--- src/rtl/ones_pkg.sv ---
// Shared constants and state encoding for the weighted-frame transmitter.
package ones_pkg;

    localparam int WIDTH = 127;
    localparam int CNT_W = 7;

    function automatic int idx_bits(input int w);
        return (w > 1) ? $clog2(w) : 1;
    endfunction

    localparam int IDX_W = idx_bits(WIDTH);

    typedef enum logic [1:0] {
        IDLE,
        SEND,
        DONE
    } state_t;

endpackage

--- src/rtl/ones_bit_sel.sv ---
// Per-beat bit selection: thermometer by default, Bresenham spread when
// ONES_STREAM_SPREAD_EN is defined.
module ones_bit_sel #(
    parameter int WIDTH = 127,
    parameter int CNT_W = 7,
    parameter int IDX_W = 7
) (
`ifdef ONES_STREAM_SPREAD_EN
    input  logic [CNT_W:0]   acc,
    output logic [CNT_W:0]   acc_next,
`else
    input  logic [IDX_W-1:0] idx,
`endif
    input  logic [CNT_W-1:0] cnt,
    output logic             m_bit
);

`ifdef ONES_STREAM_SPREAD_EN
    localparam logic [CNT_W:0] W_ACC = (CNT_W + 1)'(WIDTH);

    logic [CNT_W:0] sum;

    // acc stays below WIDTH, so acc+cnt never overflows CNT_W+1 bits
    always_comb begin
        sum      = acc + {1'b0, cnt};
        m_bit    = (sum >= W_ACC);
        acc_next = m_bit ? (sum - W_ACC) : sum;
    end
`else
    always_comb begin
        m_bit = (32'(idx) < 32'(cnt));
    end
`endif

endmodule

--- src/rtl/ones_stream_gen.sv ---
// Serialises a WIDTH-bit frame holding s_count ones, one bit per beat.
// ONES_STREAM_SPREAD_EN selects evenly spread ones instead of a thermometer.
module ones_stream_gen #(
    parameter int WIDTH = ones_pkg::WIDTH,
    parameter int CNT_W = ones_pkg::CNT_W
) (
    input  logic             clk,
    input  logic             rst_n,
    input  logic             s_valid,
    output logic             s_ready,
    input  logic [CNT_W-1:0] s_count,
    output logic             m_valid,
    input  logic             m_ready,
    output logic             m_bit,
    output logic             m_last,
    output logic [WIDTH-1:0] word_out,
    output logic             word_valid,
    output logic             cnt_err
);

    import ones_pkg::*;

    localparam int               IW   = idx_bits(WIDTH);
    localparam logic [IW-1:0]    LAST = IW'(WIDTH - 1);
    localparam logic [CNT_W-1:0] CMAX = CNT_W'(WIDTH);

    state_t           state;
    state_t           state_nx;
    logic [IW-1:0]    idx;
    logic [CNT_W-1:0] cnt;
    logic             bit_sel;
    logic             accept;
    logic             beat;
    logic             over;
    logic             at_last;

    assign accept  = s_valid && s_ready;
    assign beat    = m_valid && m_ready;
    assign over    = (32'(s_count) > WIDTH);
    assign at_last = (idx == LAST);

`ifdef ONES_STREAM_SPREAD_EN
    logic [CNT_W:0] acc;
    logic [CNT_W:0] acc_next;

    ones_bit_sel #(
        .WIDTH (WIDTH),
        .CNT_W (CNT_W),
        .IDX_W (IW)
    ) u_bit_sel (
        .acc      (acc),
        .acc_next (acc_next),
        .cnt      (cnt),
        .m_bit    (bit_sel)
    );

    always_ff @(posedge clk or negedge rst_n) begin
        if (!rst_n) begin
            acc <= '0;
        end else if (accept) begin
            acc <= '0;
        end else if (beat) begin
            acc <= acc_next;
        end
    end
`else
    ones_bit_sel #(
        .WIDTH (WIDTH),
        .CNT_W (CNT_W),
        .IDX_W (IW)
    ) u_bit_sel (
        .idx   (idx),
        .cnt   (cnt),
        .m_bit (bit_sel)
    );
`endif

    always_ff @(posedge clk or negedge rst_n) begin
        if (!rst_n) begin
            state <= IDLE;
        end else begin
            state <= state_nx;
        end
    end

    always_comb begin
        state_nx   = state;
        s_ready    = 1'b0;
        m_valid    = 1'b0;
        word_valid = 1'b0;
        unique case (state)
            IDLE: begin
                s_ready = 1'b1;
                if (s_valid) state_nx = SEND;
            end
            SEND: begin
                m_valid = 1'b1;
                if (m_ready && at_last) state_nx = DONE;
            end
            DONE: begin
                word_valid = 1'b1;
                state_nx   = IDLE;
            end
            default: state_nx = IDLE;
        endcase
    end

    // Serial outputs depend only on registered state, so stalls keep them stable
    assign m_bit  = m_valid && bit_sel;
    assign m_last = m_valid && at_last;

    always_ff @(posedge clk or negedge rst_n) begin
        if (!rst_n) begin
            idx      <= '0;
            cnt      <= '0;
            word_out <= '0;
            cnt_err  <= 1'b0;
        end else begin
            cnt_err <= 1'b0;
            if (accept) begin
                cnt      <= over ? CMAX : s_count;
                cnt_err  <= over;
                idx      <= '0;
                word_out <= '0;
            end else if (beat) begin
                word_out[idx] <= bit_sel;
                if (!at_last) idx <= idx + 1'b1;
            end
        end
    end

endmodule

--- config.mk ---
export PLATFORM = asap7
export DESIGN_NAME = ones_stream_gen
export DESIGN_NICKNAME = d
export VERILOG_FILES = /design/src/rtl/ones_pkg.sv /design/src/rtl/ones_bit_sel.sv /design/src/rtl/ones_stream_gen.sv
export SDC_FILE = /design/constraint.sdc
export NUM_CORES = 1
export LEC_CHECK = 0
export ABC_AREA = 1
export BUFFER_PORTS_ARGS = -buffer_cell BUFx2_ASAP7_75t_R
export CAP_MARGIN = 10
export CORE_MARGIN = 2
export CORE_UTILIZATION = 63
export CORNER = BC
export CTS_CLUSTER_SIZE = 14
export DETAILED_ROUTE_END_ITERATION = 8
export PLACE_DENSITY_LB_ADDON = 0.2
export SYNTH_ARGS = -nofsm -noshare
export SYNTH_HDL_FRONTEND = slang
export SYNTH_SLANG_ARGS = --single-unit
--- constraint.sdc ---
# times in ps, capacitances in fF
create_clock -name clk -period 470 [get_ports clk]
set_clock_uncertainty 15 [all_clocks]
set_input_delay 47 -clock clk [delete_from_list [all_inputs] [get_ports clk]]
set_output_delay 47 -clock clk [all_outputs]
set_load 2 [all_outputs]
; Yosys cells after proc, flatten, opt, wreduce, memory -nomap -nowiden
; Index checks and enable logic that the tools add are counted.
[word_totals]
reg_bits = 143
output_inout_bits = 133
[classes]
n_mux = 14
reduce_logical = 10
n_lt_le_gt_ge = 3
eq_ne = 6
n_addsub = 1
[ops]
columns = op, n
row1 = $mux W127, 2
row2 = $bwmux W127, 1
row3 = $mux W7, 3
row4 = $lt A7 B8 Y1 const B, 1
row5 = $add A7 B1 Y7 const B, 1
row6 = $demux W1 S7, 1
row7 = $eq A7 B7 Y1 const B, 1
row8 = $ge A7 B1 Y1 const B, 1
row9 = $lt A7 B7 Y1, 1
row10 = $logic_and A1 B1 Y1, 6
row11 = $ne A2 B2 Y1 const B, 3
row12 = $mux W1, 4
row13 = $mux W2, 2
row14 = $pmux W2 S2, 1
row15 = $reduce_and A2 Y1, 2
row16 = $eq A2 B1 Y1 const B, 1
row17 = $eq A2 B2 Y1 const B, 1
row18 = $logic_not A2 Y1, 1
row19 = $reduce_bool A2 Y1, 1

; Logic depth before layout (Yosys ltp)
; Gate-level depths: netlist (run 1).
[depth]
word_depth = 7
depth_mapped = 10
mapped_depth_nobuf = 8

; By module
; A second synthesis (run 1) with hierarchy kept.
[unflattened]
cells_unflattened = 932
hier_area_um2 = 127.283
[by_module_without_submodules]
columns = mod, seq_area_each_um2, area_each_um2, cells_each, instances
row1 = ones_stream_gen, 54.208, 124.776, 906, 1
row2 = ones_bit_sel, 0.000, 2.508, 26, 1

; Worst setup path after synthesis (run 1)
; No wires, ideal clock.
[synth_path]
kind = register -> output
startpoint = register idx[0]
endpoint = output m_bit
path_buffers = 1
slack_ps = 251.2
required_time_ps = 408.0
t_arrival_ps = 156.8
path_stages_with_launch = 8
path_cell_list = DFFASRHQNx1 -> INVx4 -> OAI22x1 -> NAND2x1 -> NAND2x1 -> AOI21x1 -> BUFx6f -> NOR2x1
[synth_via]
elab_chain_len = 2
[synth_rtl]
columns = item, line_no
row1 = start: declaration, ones_stream_gen.sv:29  ; logic [IW-1:0] idx;
row2 = start signal: assignment, ones_stream_gen.sv:127  ; if (!at_last) idx <= idx + 1'b1;
row3 = $lt A7 B7 Y1, ones_bit_sel.sv:31  ; m_bit = (32'(idx) < 32'(cnt));
row4 = $logic_and A1 B1 Y1, ones_stream_gen.sv:109  ; assign m_bit = m_valid && bit_sel;
row5 = end: declaration, ones_stream_gen.sv:14  ; output logic m_bit,
; Every way passes these cells.

; Worst setup path after layout (run 1)
[layout_path]
startpoint = register idx[3]
endpoint = output m_bit
; Same word-level chain as after synthesis.

==> impl_metrics.ini, run 1 <==
[drt]
first_iter_violations = 188
ant_nets = 0
viasPerCell = 6.77
drt-wirelength-per-cell_um = 2.10
dr.pass1.iters = 4
drt_wl_total_mm = 2.61
num_vias = 8420
drc = 0

[power]
switching_share_pct = 37.9
powerDensity_nw_per_um2 = 8980
power_frac_seq_pct = 32.0
p_sw_uw = 489
clkPwrFrac_pct = 38.6
leakagePower_uw = 0.0725
peakVddDrop_uv = 3870
finalPower_uw = 1290
combinationalPowerShare_pct = 29.5
p_int_uw = 803

[worst_setup_path]
crit_path_end = m_bit
cp.required_ps = 408
path_max_fanout = 12
r2r_start = idx[3]$_DFFE_PN0P_
startpoint_type = flip-flop
r2r-end = word_out[49]$_DFFE_PN0P_
slowest_delay_ps = 71
crit_path_start = idx[3]$_DFFE_PN0P_
critPathKind = reg2out
ff2ff_setup_slack_ps = 158
worst-path-buf-inv = 3
reg2reg_depth = 9
cp_num_cells = 9
path_delay_family = flip-flops
end_kind = output port
cp_cell_sequence = INVx4 -> NAND2x1 -> OAI21x1 -> NOR2x1 -> NAND2x1 -> AOI21x1 -> BUFx10 -> NOR2x1 -> BUFx2
crit_arrival_ps = 286
cp_slowest_cell = DFFASRHQNx1

[clock_network]
clock_sinks = 143
cts_tree = done
postCtsSetupBuffers = 0
clock_latency_ps = 62
htreeDepth = 4
ctsRootBufferMaster = BUFx4
cts_made_buffers = 17
clockBufferDepth = 2
path_clk_slew_ps = 13

[floorplanning]
dieWidth_um = 18.0
row_count = 51
initial_core_util_pct = 64.4
io-pin-count = 144
core_area_um2 = 191
die-height_um = 18.0
die-area_um2 = 323

[yosys]
ys.flop_type = DFFASRHQNx1
avgSynthCellArea_um2 = 0.146
synth_seq_cells = 143
synth_area_um2 = 123
post-synth-top-area-fraction_pct = 44.1
yosysTopAreaCell = DFFASRHQNx1
ys_warn_count = 1
syn_inst = 845
ys_seq_area_share_pct = 44.1
synth_cell_types = 31
async_flop_share_pct = 100
yosysMostFrequentCell = DFFASRHQNx1
yosys-top-cells-count = 143 x DFFASRHQNx1, 138 x INVx1, 137 x OAI21x1
yosys-top-cells-area = DFFASRHQNx1 44%, OAI21x1 13%, AOI21x1 12%, NOR2x1 9.4%, INVx1 4.9%

[status]
status = finished with violations
violations = hold timing

[timing]
tightest_slew_ps = 245
fin_crit_sh_pct = 74.0
max_clock_freq_mhz = 2870
rsz0062_at_grt = false
max_slew_margin_pct = 23.5
hold_violations = 2
fin_crit_ps = 348
drv_slew = 0
setup_viol = 0
hold_slack_ps = -0.250
tns_ps = 0

[cells_and_area]
regArea_um2 = 54.2
fin_cells = 1243
final_nets = 1139
num_antenna_cells = 0
area_growth_pct = 16.9
fill_cells = 1024
multiInputGateArea_um2 = 54.5
drive_above_1_share_pct = 22.1

[placed_design]
gp_congestion = 0.578
port-buffer-count = 142
dp.final_hpwl_mm = 1.85
placed_cells = 1194

[run]
max_cap_viol_count = 0

[global_route]
grt_use_total_pct = 9.78
grt_pass1_wl_mm = 4.08
overflow = 0
grt_pass1_vias = 7622
grt_max_degree = 72

[worst_hold_path]
hp-class = in2async
per-layer routing:
metal	up-vias	part of all wire, %	wire (um)	GRT usage (%)
M7	-	0	0	0
M6	0	0	0	0
M5	0	2.5	65	1.96
M4	97	12	313	3.27
M3	597	50	1320	20.4
M2	4646	35	915	22.0
M1	3080	-	-	-
kinds of logic (layout without fill, tap and decap cells):
group / count (synthesis) / in the layout / synth area share (%)
AO/OA/AOI/OAI: 286 / 286 / 26.9
XOR/XNOR: 1 / 1 / 0.130
buffers and inverters: 199 / 353 / 11.6
flip-flops: 143 / 143 / 44.1
other: 2 / 144 / 0.0711
AND/OR/NAND/NOR: 214 / 214 / 17.2
tightest hold or removal path, delay by kind of cell:
| family | cells | cell delay, ps |
|---|---|---|
| buf+inv | 3 | 60 |
worst min-delay path by stage:
stage | startpoint | endpoint | slack [ps]
5_1_grt | m_ready | state[0]$_DFFE_PN0P_ | 0.8
2_1_floorplan | rst_n | cnt[0]$_DFFE_PN0P_ | 15
4_1_cts | m_ready | state[0]$_DFFE_PN0P_ | 1
6_report | rst_n | word_out[42]$_DFFE_PN0P_ | -0.3
3_3_place_gp | word_out[100]$_DFFE_PN0P_ | word_out[100]$_DFFE_PN0P_ | 34
3_5_place_dp | word_out[65]$_DFFE_PN0P_ | word_out[65]$_DFFE_PN0P_ | 34
flip-flops by register name (all words and copies together) (netlist names):
signal,cells
cnt,7
idx,7
state,2
word_out,127
layout by cell type (no fill, tap or decap), types with 5 or more instances in the layout:
cell type / instances
BUFx12: 5
BUFx3: 5
NOR2x2: 9
INVx1: 138
NAND2x2: 18
BUFx6f: 5
BUFx10: 17
BUFx2: 158
AO21x1: 11
NOR3x1: 10
INVx5: 6
INVx3: 6
AND3x1: 10
AOI21x1: 130
OAI21x1: 137
INVx4: 6
NOR2x1: 132
NAND2x1: 28
TIEHIx1: 143
DFFASRHQNx1: 143
cell type report:
type / count / area share [%]
multi-input combinational: 501 / 37.9
sequential: 143 / 37.7
timing repair buffer: 169 / 8.96
inverter: 152 / 4.97
tie: 144 / 4.38
clock buffer: 24 / 3.40
tap: 102 / 2.07
clock inverter: 8 / 0.669
metrics by stage:
| stage | util (%) | hold WS (ps) | setup WS, ps | instance area, um^2 |
|---|---|---|---|---|
| after floorplan | - | 15.1 | 251 | 129 |
| after global placement | 71.5 | 34.1 | 173 | 137 |
| after detailed placement | 71.6 | 34.5 | 187 | 137 |
| after CTS | 75.2 | 1.38 | 124 | 144 |
| after global routing | 75.3 | 0.845 | 113 | 144 |
| final | 75.3 | -0.250 | 122 | 144 |
power by group through the flow:
stage | Sequential (uW) | Combinational [uW] | Clock [uW]
global placement | 419 | 374 | 0
detailed placement | 420 | 378 | 0
floorplan | 400 | 320 | 0
CTS | 413 | 382 | 500
finish | 413 | 381 | 498
global route | 415 | 401 | 513
timing repair:
action,4_1_cts,5_1_grt
resized for setup,0,0
endpoints found under the hold margin,11,3
hold buffers,16,1
(Power assumes the default switching activity.)
==> run 2: changes to the inputs <==
--- a/config.mk
+++ b/config.mk
@@ -5,11 +5,11 @@
 export SDC_FILE = /design/constraint.sdc
 export NUM_CORES = 1
 export LEC_CHECK = 0
-export ABC_AREA = 1
+export ABC_AREA = 0
 export BUFFER_PORTS_ARGS = -buffer_cell BUFx2_ASAP7_75t_R
 export CAP_MARGIN = 10
 export CORE_MARGIN = 2
-export CORE_UTILIZATION = 63
+export CORE_UTILIZATION = 58
 export CORNER = BC
 export CTS_CLUSTER_SIZE = 14
 export DETAILED_ROUTE_END_ITERATION = 8
==> constraint.sdc (replaced) <==
# times in ps, capacitances in fF
create_clock -name clk -period 340 [get_ports clk]
set_clock_uncertainty 15 [all_clocks]
set_input_delay 34 -clock clk [delete_from_list [all_inputs] [get_ports clk]]
set_output_delay 34 -clock clk [all_outputs]
set_load 2 [all_outputs]
==> impl_metrics.ini, run 2 <==
[status]
status = completed

[worst_setup_path]
critPathKind = reg2out
cp.required_ps = 291
r2r-end = word_out[18]$_DFFE_PN0P_
path_max_fanout = 9
crit_arrival_ps = 281
startpoint_type = flip-flop
ff2ff_setup_slack_ps = 51
r2r_start = idx[4]$_DFFE_PN0P_
reg2reg_depth = 7
end_kind = output port

[drt]
dr.pass1.iters = 6
first_iter_violations = 358
ant_nets = 0
viasPerCell = 7.27
drt-wirelength-per-cell_um = 2.25
drt_wl_total_mm = 2.77
num_vias = 8948
drc = 0

[cells_and_area]
top_regs = word_out (127), cnt (7), idx (7)
regArea_um2 = 54.2
num_antenna_cells = 0
multiInputGateArea_um2 = 49.5
area_growth_pct = 17.4
mostFrequentLayoutCells = 165 x BUFx2, 143 x DFFASRHQNx1, 143 x TIEHIx1, 141 x INVx1, 135 x OR3x1
final_util_pct = 69.4
largest_reg_flops = 127
fill_cells = 1139
final_nets = 1126
top_register = word_out
design_area_um2 = 138
final_common_cell = BUFx2
drive_above_1_share_pct = 33.9

[power]
powerDensity_nw_per_um2 = 16000
leakagePower_uw = 0.0660
finalPower_uw = 2220
peakVddDrop_uv = 6800

[yosys]
avgSynthCellArea_um2 = 0.137
async_flop_share_pct = 100
ys.flop_type = DFFASRHQNx1
synth_area_um2 = 118
synth_cell_types = 27
post-synth-top-area-fraction_pct = 46.0
synth_seq_cells = 143
syn_inst = 861
yosysTopAreaCell = DFFASRHQNx1
ys_seq_area_share_pct = 46.0
yosysMostFrequentCell = DFFASRHQNx1
yosys-top-cells-count = 143 x DFFASRHQNx1, 141 x INVx1, 135 x OR3x1
ys_warn_count = 1
yosys-top-cells-area = DFFASRHQNx1 46%, OA211x2 13%, OR3x1 10%, OAI21x1 9.9%, INVx1 5.2%

[timing]
drv_slew = 0
max_slew_margin_pct = 60.1
rsz0062_at_grt = false
tightest_slew_ps = 128
fin_crit_ps = 330
fin_crit_sh_pct = 97.1
tns_ps = 0
hold_violations = 0
setup_viol = 0
max_clock_freq_mhz = 3030

[floorplanning]
dieWidth_um = 18.3
die-height_um = 18.3
initial_core_util_pct = 59.1
die-area_um2 = 333
row_count = 52
core_area_um2 = 199
io-pin-count = 144

[global_route]
grt_max_degree = 74
m3_usage_pct = 19.8
use_m4_pct = 3.19
grt_pass1_wl_mm = 4.32
grt_busiest_layer = M2
grt_use_total_pct = 9.83
overflow = 0
grt_use_m2_pct = 23.2
grt_pass1_vias = 7773

[placed_design]
port-buffer-count = 142
dpl-instance-area_um2 = 132
dp.final_hpwl_mm = 1.85
gp_congestion = 0.557

[worst_hold_path]
whs_endpoint = state[0]$_DFFE_PN0P_
hold_start = s_valid
holdPathStages = 3
hp-class = in2reg

[clock_network]
clock_latency_ps = 61
cts_made_buffers = 17
clockBufferDepth = 2
ctsRootBufferMaster = BUFx4
htreeDepth = 4
cts_tree = done
path_clk_slew_ps = 11
clock_sinks = 143

[run]
max_cap_viol_count = 0
run 2: metrics by stage:
| step | std cells | setup WS [ps] | hold slack (ps) |
|---|---|---|---|
| floorplan | 1003 | 109 | 2.10 |
| global placement | 1177 | 77.2 | 32.6 |
| detailed placement | 1177 | 75.7 | 33.8 |
| CTS | 1230 | 8.87 | 1.70 |
| global route | 1231 | 0.791 | 1.59 |
| finish | 1231 | 9.77 | 3.06 |
run 2: routing by layer:
layer | vias up | wire (um)
M6 | 0 | 0
M7 | - | 0
M5 | 0 | 51
M1 | 3258 | -
M3 | 708 | 1400
M4 | 80 | 321
M2 | 4902 | 995
run 2: cells by family after synthesis:
kind of cell / after synthesis / share of synthesized area (%)
AOI/OAI and AO/OA: 240 / 23.5
xor gates and xnor gates: 3 / 0.433
buffers and inverters: 233 / 12.0
other: 2 / 0.0742
and+or+nand+nor: 238 / 17.8
adders and majority gates: 2 / 0.223
DFF: 143 / 46.0
run 2: final cells by class:
class / instances / area share (%)
inverter: 144 / 4.58
clock inverter: 7 / 0.411
timing repair buffer: 182 / 9.94
tie: 144 / 4.55
multi-input combinational: 483 / 35.8
clock buffer: 24 / 3.37
tap: 104 / 2.19
sequential: 143 / 39.2
run 2: how the worst max path moves through the flow:
stage	to	depth (start not counted)	start	slack (ps)
4_1_cts	m_last	6	idx[3]$_DFFE_PN0P_	9
3_5_place_dp	m_last	6	idx[3]$_DFFE_PN0P_	76
5_1_grt	m_last	6	idx[3]$_DFFE_PN0P_	0.8
6_report	m_last	6	idx[3]$_DFFE_PN0P_	10
2_1_floorplan	m_bit	8	idx[3]$_DFFE_PN0P_	109
3_3_place_gp	m_last	6	idx[3]$_DFFE_PN0P_	77
run 2: power by group:
group / internal (uW) / leakage, uW / switching [uW]
sequential: 559 / 0.0148 / 102
combinational: 305 / 0.0463 / 605
clock: 391 / 0.00480 / 257
run 2: repair_timing:
item | 4_1_cts | 5_1_grt
resized for setup | 0 | 0
setup buffers | 0 | 0
endpoints found under the hold margin | 48 | 12
hold buffers | 22 | 1
run 2: critical path, stage by stage (launching register included):
cell	delay, ps
DFFASRHQNx1	64
BUFx3	29
OR4x1	45
OR4x2	43
INVx1	9
AND2x2	15
BUFx2	14
==> run 3: changes to the inputs <==
--- a/config.mk
+++ b/config.mk
@@ -9,7 +9,7 @@
 export BUFFER_PORTS_ARGS = -buffer_cell BUFx2_ASAP7_75t_R
 export CAP_MARGIN = 10
 export CORE_MARGIN = 2
-export CORE_UTILIZATION = 58
+export CORE_UTILIZATION = 52
 export CORNER = BC
 export CTS_CLUSTER_SIZE = 14
 export DETAILED_ROUTE_END_ITERATION = 8
==> constraint.sdc (replaced) <==
# times in ps, capacitances in fF
create_clock -name clk -period 300 [get_ports clk]
set_clock_uncertainty 15 [all_clocks]
set_input_delay 30 -clock clk [delete_from_list [all_inputs] [get_ports clk]]
set_output_delay 30 -clock clk [all_outputs]
set_load 2 [all_outputs]
==> impl_metrics.ini, run 3 (synthesis gave the netlist of run 2 again) <==
[worst_setup_path]
crit_arrival_ps = 246
path_max_fanout = 13
r2r_start = idx[2]$_DFFE_PN0P_
reg2reg_depth = 5
slowest_delay_ps = 48
critPathKind = reg2out
cp.required_ps = 255
cp_cell_sequence = BUFx6f -> OR4x1 -> OR4x2 -> INVx1 -> AND2x2 -> BUFx2
cp_slowest_cell = DFFASRHQNx1
worst-path-buf-inv = 3
crit_path_end = m_last
r2r-end = word_out[42]$_DFFE_PN0P_
crit_path_start = idx[5]$_DFFE_PN0P_
startpoint_type = flip-flop
ff2ff_setup_slack_ps = 33
path_delay_family = simple AND/OR/NAND/NOR gates
end_kind = output port
cp_num_cells = 6

[drt]
top_layer = M5
dr.pass1.iters = 4
drt_wl_total_mm = 2.89
viasPerCell = 7.22
wl_m2_mm = 1.05
num_vias = 9142
drc = 0
ant_nets = 0
first_iter_violations = 352
m4_length_um = 319
route.m3.wl_mm = 1.46
drt-wirelength-per-cell_um = 2.28

[clock_network]
clockBufferDepth = 2
cts_tree = done
clock_latency_ps = 64
cts_made_buffers = 17
clock_sinks = 143
htreeDepth = 4
ctsRootBufferMaster = BUFx4
path_clk_slew_ps = 13

[cells_and_area]
mostFrequentLayoutCells = 173 x BUFx2, 143 x DFFASRHQNx1, 143 x TIEHIx1, 141 x INVx1, 135 x OR3x1
final_nets = 1154
top_register = word_out
final_common_cell = BUFx2
area_growth_pct = 20.2
largest_reg_flops = 127
num_antenna_cells = 0
final_util_pct = 63.8
fill_cells = 1230
regArea_um2 = 54.2
design_area_um2 = 142
multiInputGateArea_um2 = 49.7
drive_above_1_share_pct = 35.6
top_regs = word_out (127), cnt (7), idx (7)

[timing]
drv_slew = 0
tightest_slew_ps = 159
max_clock_freq_mhz = 3430
fin_crit_sh_pct = 97.1
tns_ps = 0
hold_violations = 0
rsz0062_at_grt = false
max_slew_margin_pct = 50.3
setup_viol = 0
fin_crit_ps = 291

[floorplanning]
die-area_um2 = 363
initial_core_util_pct = 53.1
core_area_um2 = 222
die-height_um = 19.1
row_count = 55
dieWidth_um = 19.1
io-pin-count = 144

[worst_hold_path]
hp-class = in2async

[global_route]
grt_use_total_pct = 9.38
grt_pass1_vias = 7853
grt_max_degree = 53
grt_pass1_wl_mm = 4.43
overflow = 0

[placed_design]
gp_congestion = 0.555
dpl-instance-area_um2 = 133
dp.final_hpwl_mm = 1.91
port-buffer-count = 142

[power]
finalPower_uw = 2610
peakVddDrop_uv = 7660
powerDensity_nw_per_um2 = 18400
leakagePower_uw = 0.0692

[status]
status = completed

[run]
max_cap_viol_count = 0
==> run 3: changes by cell type in the layout (fill, tap and decap cells not counted), sizes merged <==
cell / change
OA211: +1
INV: +3
BUF: +23
CKINVDC: +2
==> run 3: power breakdown <==
group          switching [uW]  total [uW]  internal (uW)
Sequential                107         740            633
Clock                     329         733            403
Combinational             727        1140            410
==> run 3: repair_timing <==
item / CTS / global route
pin swaps: 1 / 0
gates resized for setup: 2 / 3
setup buffers: 4 / 7
hold endpoints to repair: 52 / 0
hold buffers: 32 / 0
endpoints found under the setup margin: 2 / 1
cloned: 1 / 0
==> run 3: worst register-to-register path, stage by stage, from the launching register on <==
cell         delay [ps]
DFFASRHQNx1          62
INVx2                14
OR4x1                50
OR2x2                59
OR3x1                37
OA211x2              22
==> run 3: stage by stage <==
stage / cells / hold WS (ps) / setup WS [ps]
after floorplan: 1003 / -1.90 / 73.4
after global placement: 1190 / 29.9 / 46.0
after detailed placement: 1190 / 30.0 / 42.1
after CTS: 1259 / 1.51 / 0.470
after global routing: 1266 / 0.899 / 0.937
final: 1266 / 1.58 / 8.78
==> run 3: layout make-up <==
| cell class | instances | share of cell area (%) |
|---|---|---|
| Sequential cell | 143 | 38.3 |
| Clock inverter | 12 | 1.13 |
| Inverter | 144 | 4.48 |
| Tap cell | 110 | 2.26 |
| Clock buffer | 20 | 2.83 |
| Multi-Input combinational cell | 484 | 35.0 |
| Tie cell | 144 | 4.44 |
| Timing Repair Buffer | 209 | 11.6 |
==> run 3: how the worst min path moves through the flow <==
stage          slack, ps  depth (start not counted)                  endpoint  startpoint
2_1_floorplan         -2                          0        cnt[0]$_DFFE_PN0P_       rst_n
3_3_place_gp          30                          2        cnt[2]$_DFFE_PN0P_  s_count[2]
3_5_place_dp          30                          2        cnt[2]$_DFFE_PN0P_  s_count[2]
4_1_cts                2                          5      state[0]$_DFFE_PN0P_     m_ready
5_1_grt              0.9                          5      state[0]$_DFFE_PN0P_     m_ready
6_report               2                          5  word_out[53]$_DFFE_PN0P_       rst_n
==> run 3: metal layers <==
layer	GRT usage (%)	vias to the layer above
M3	18.7	668
M4	3.23	89
M1	-	3318
M7	0	-
M5	1.84	0
M2	22.1	5067
M6	0	0
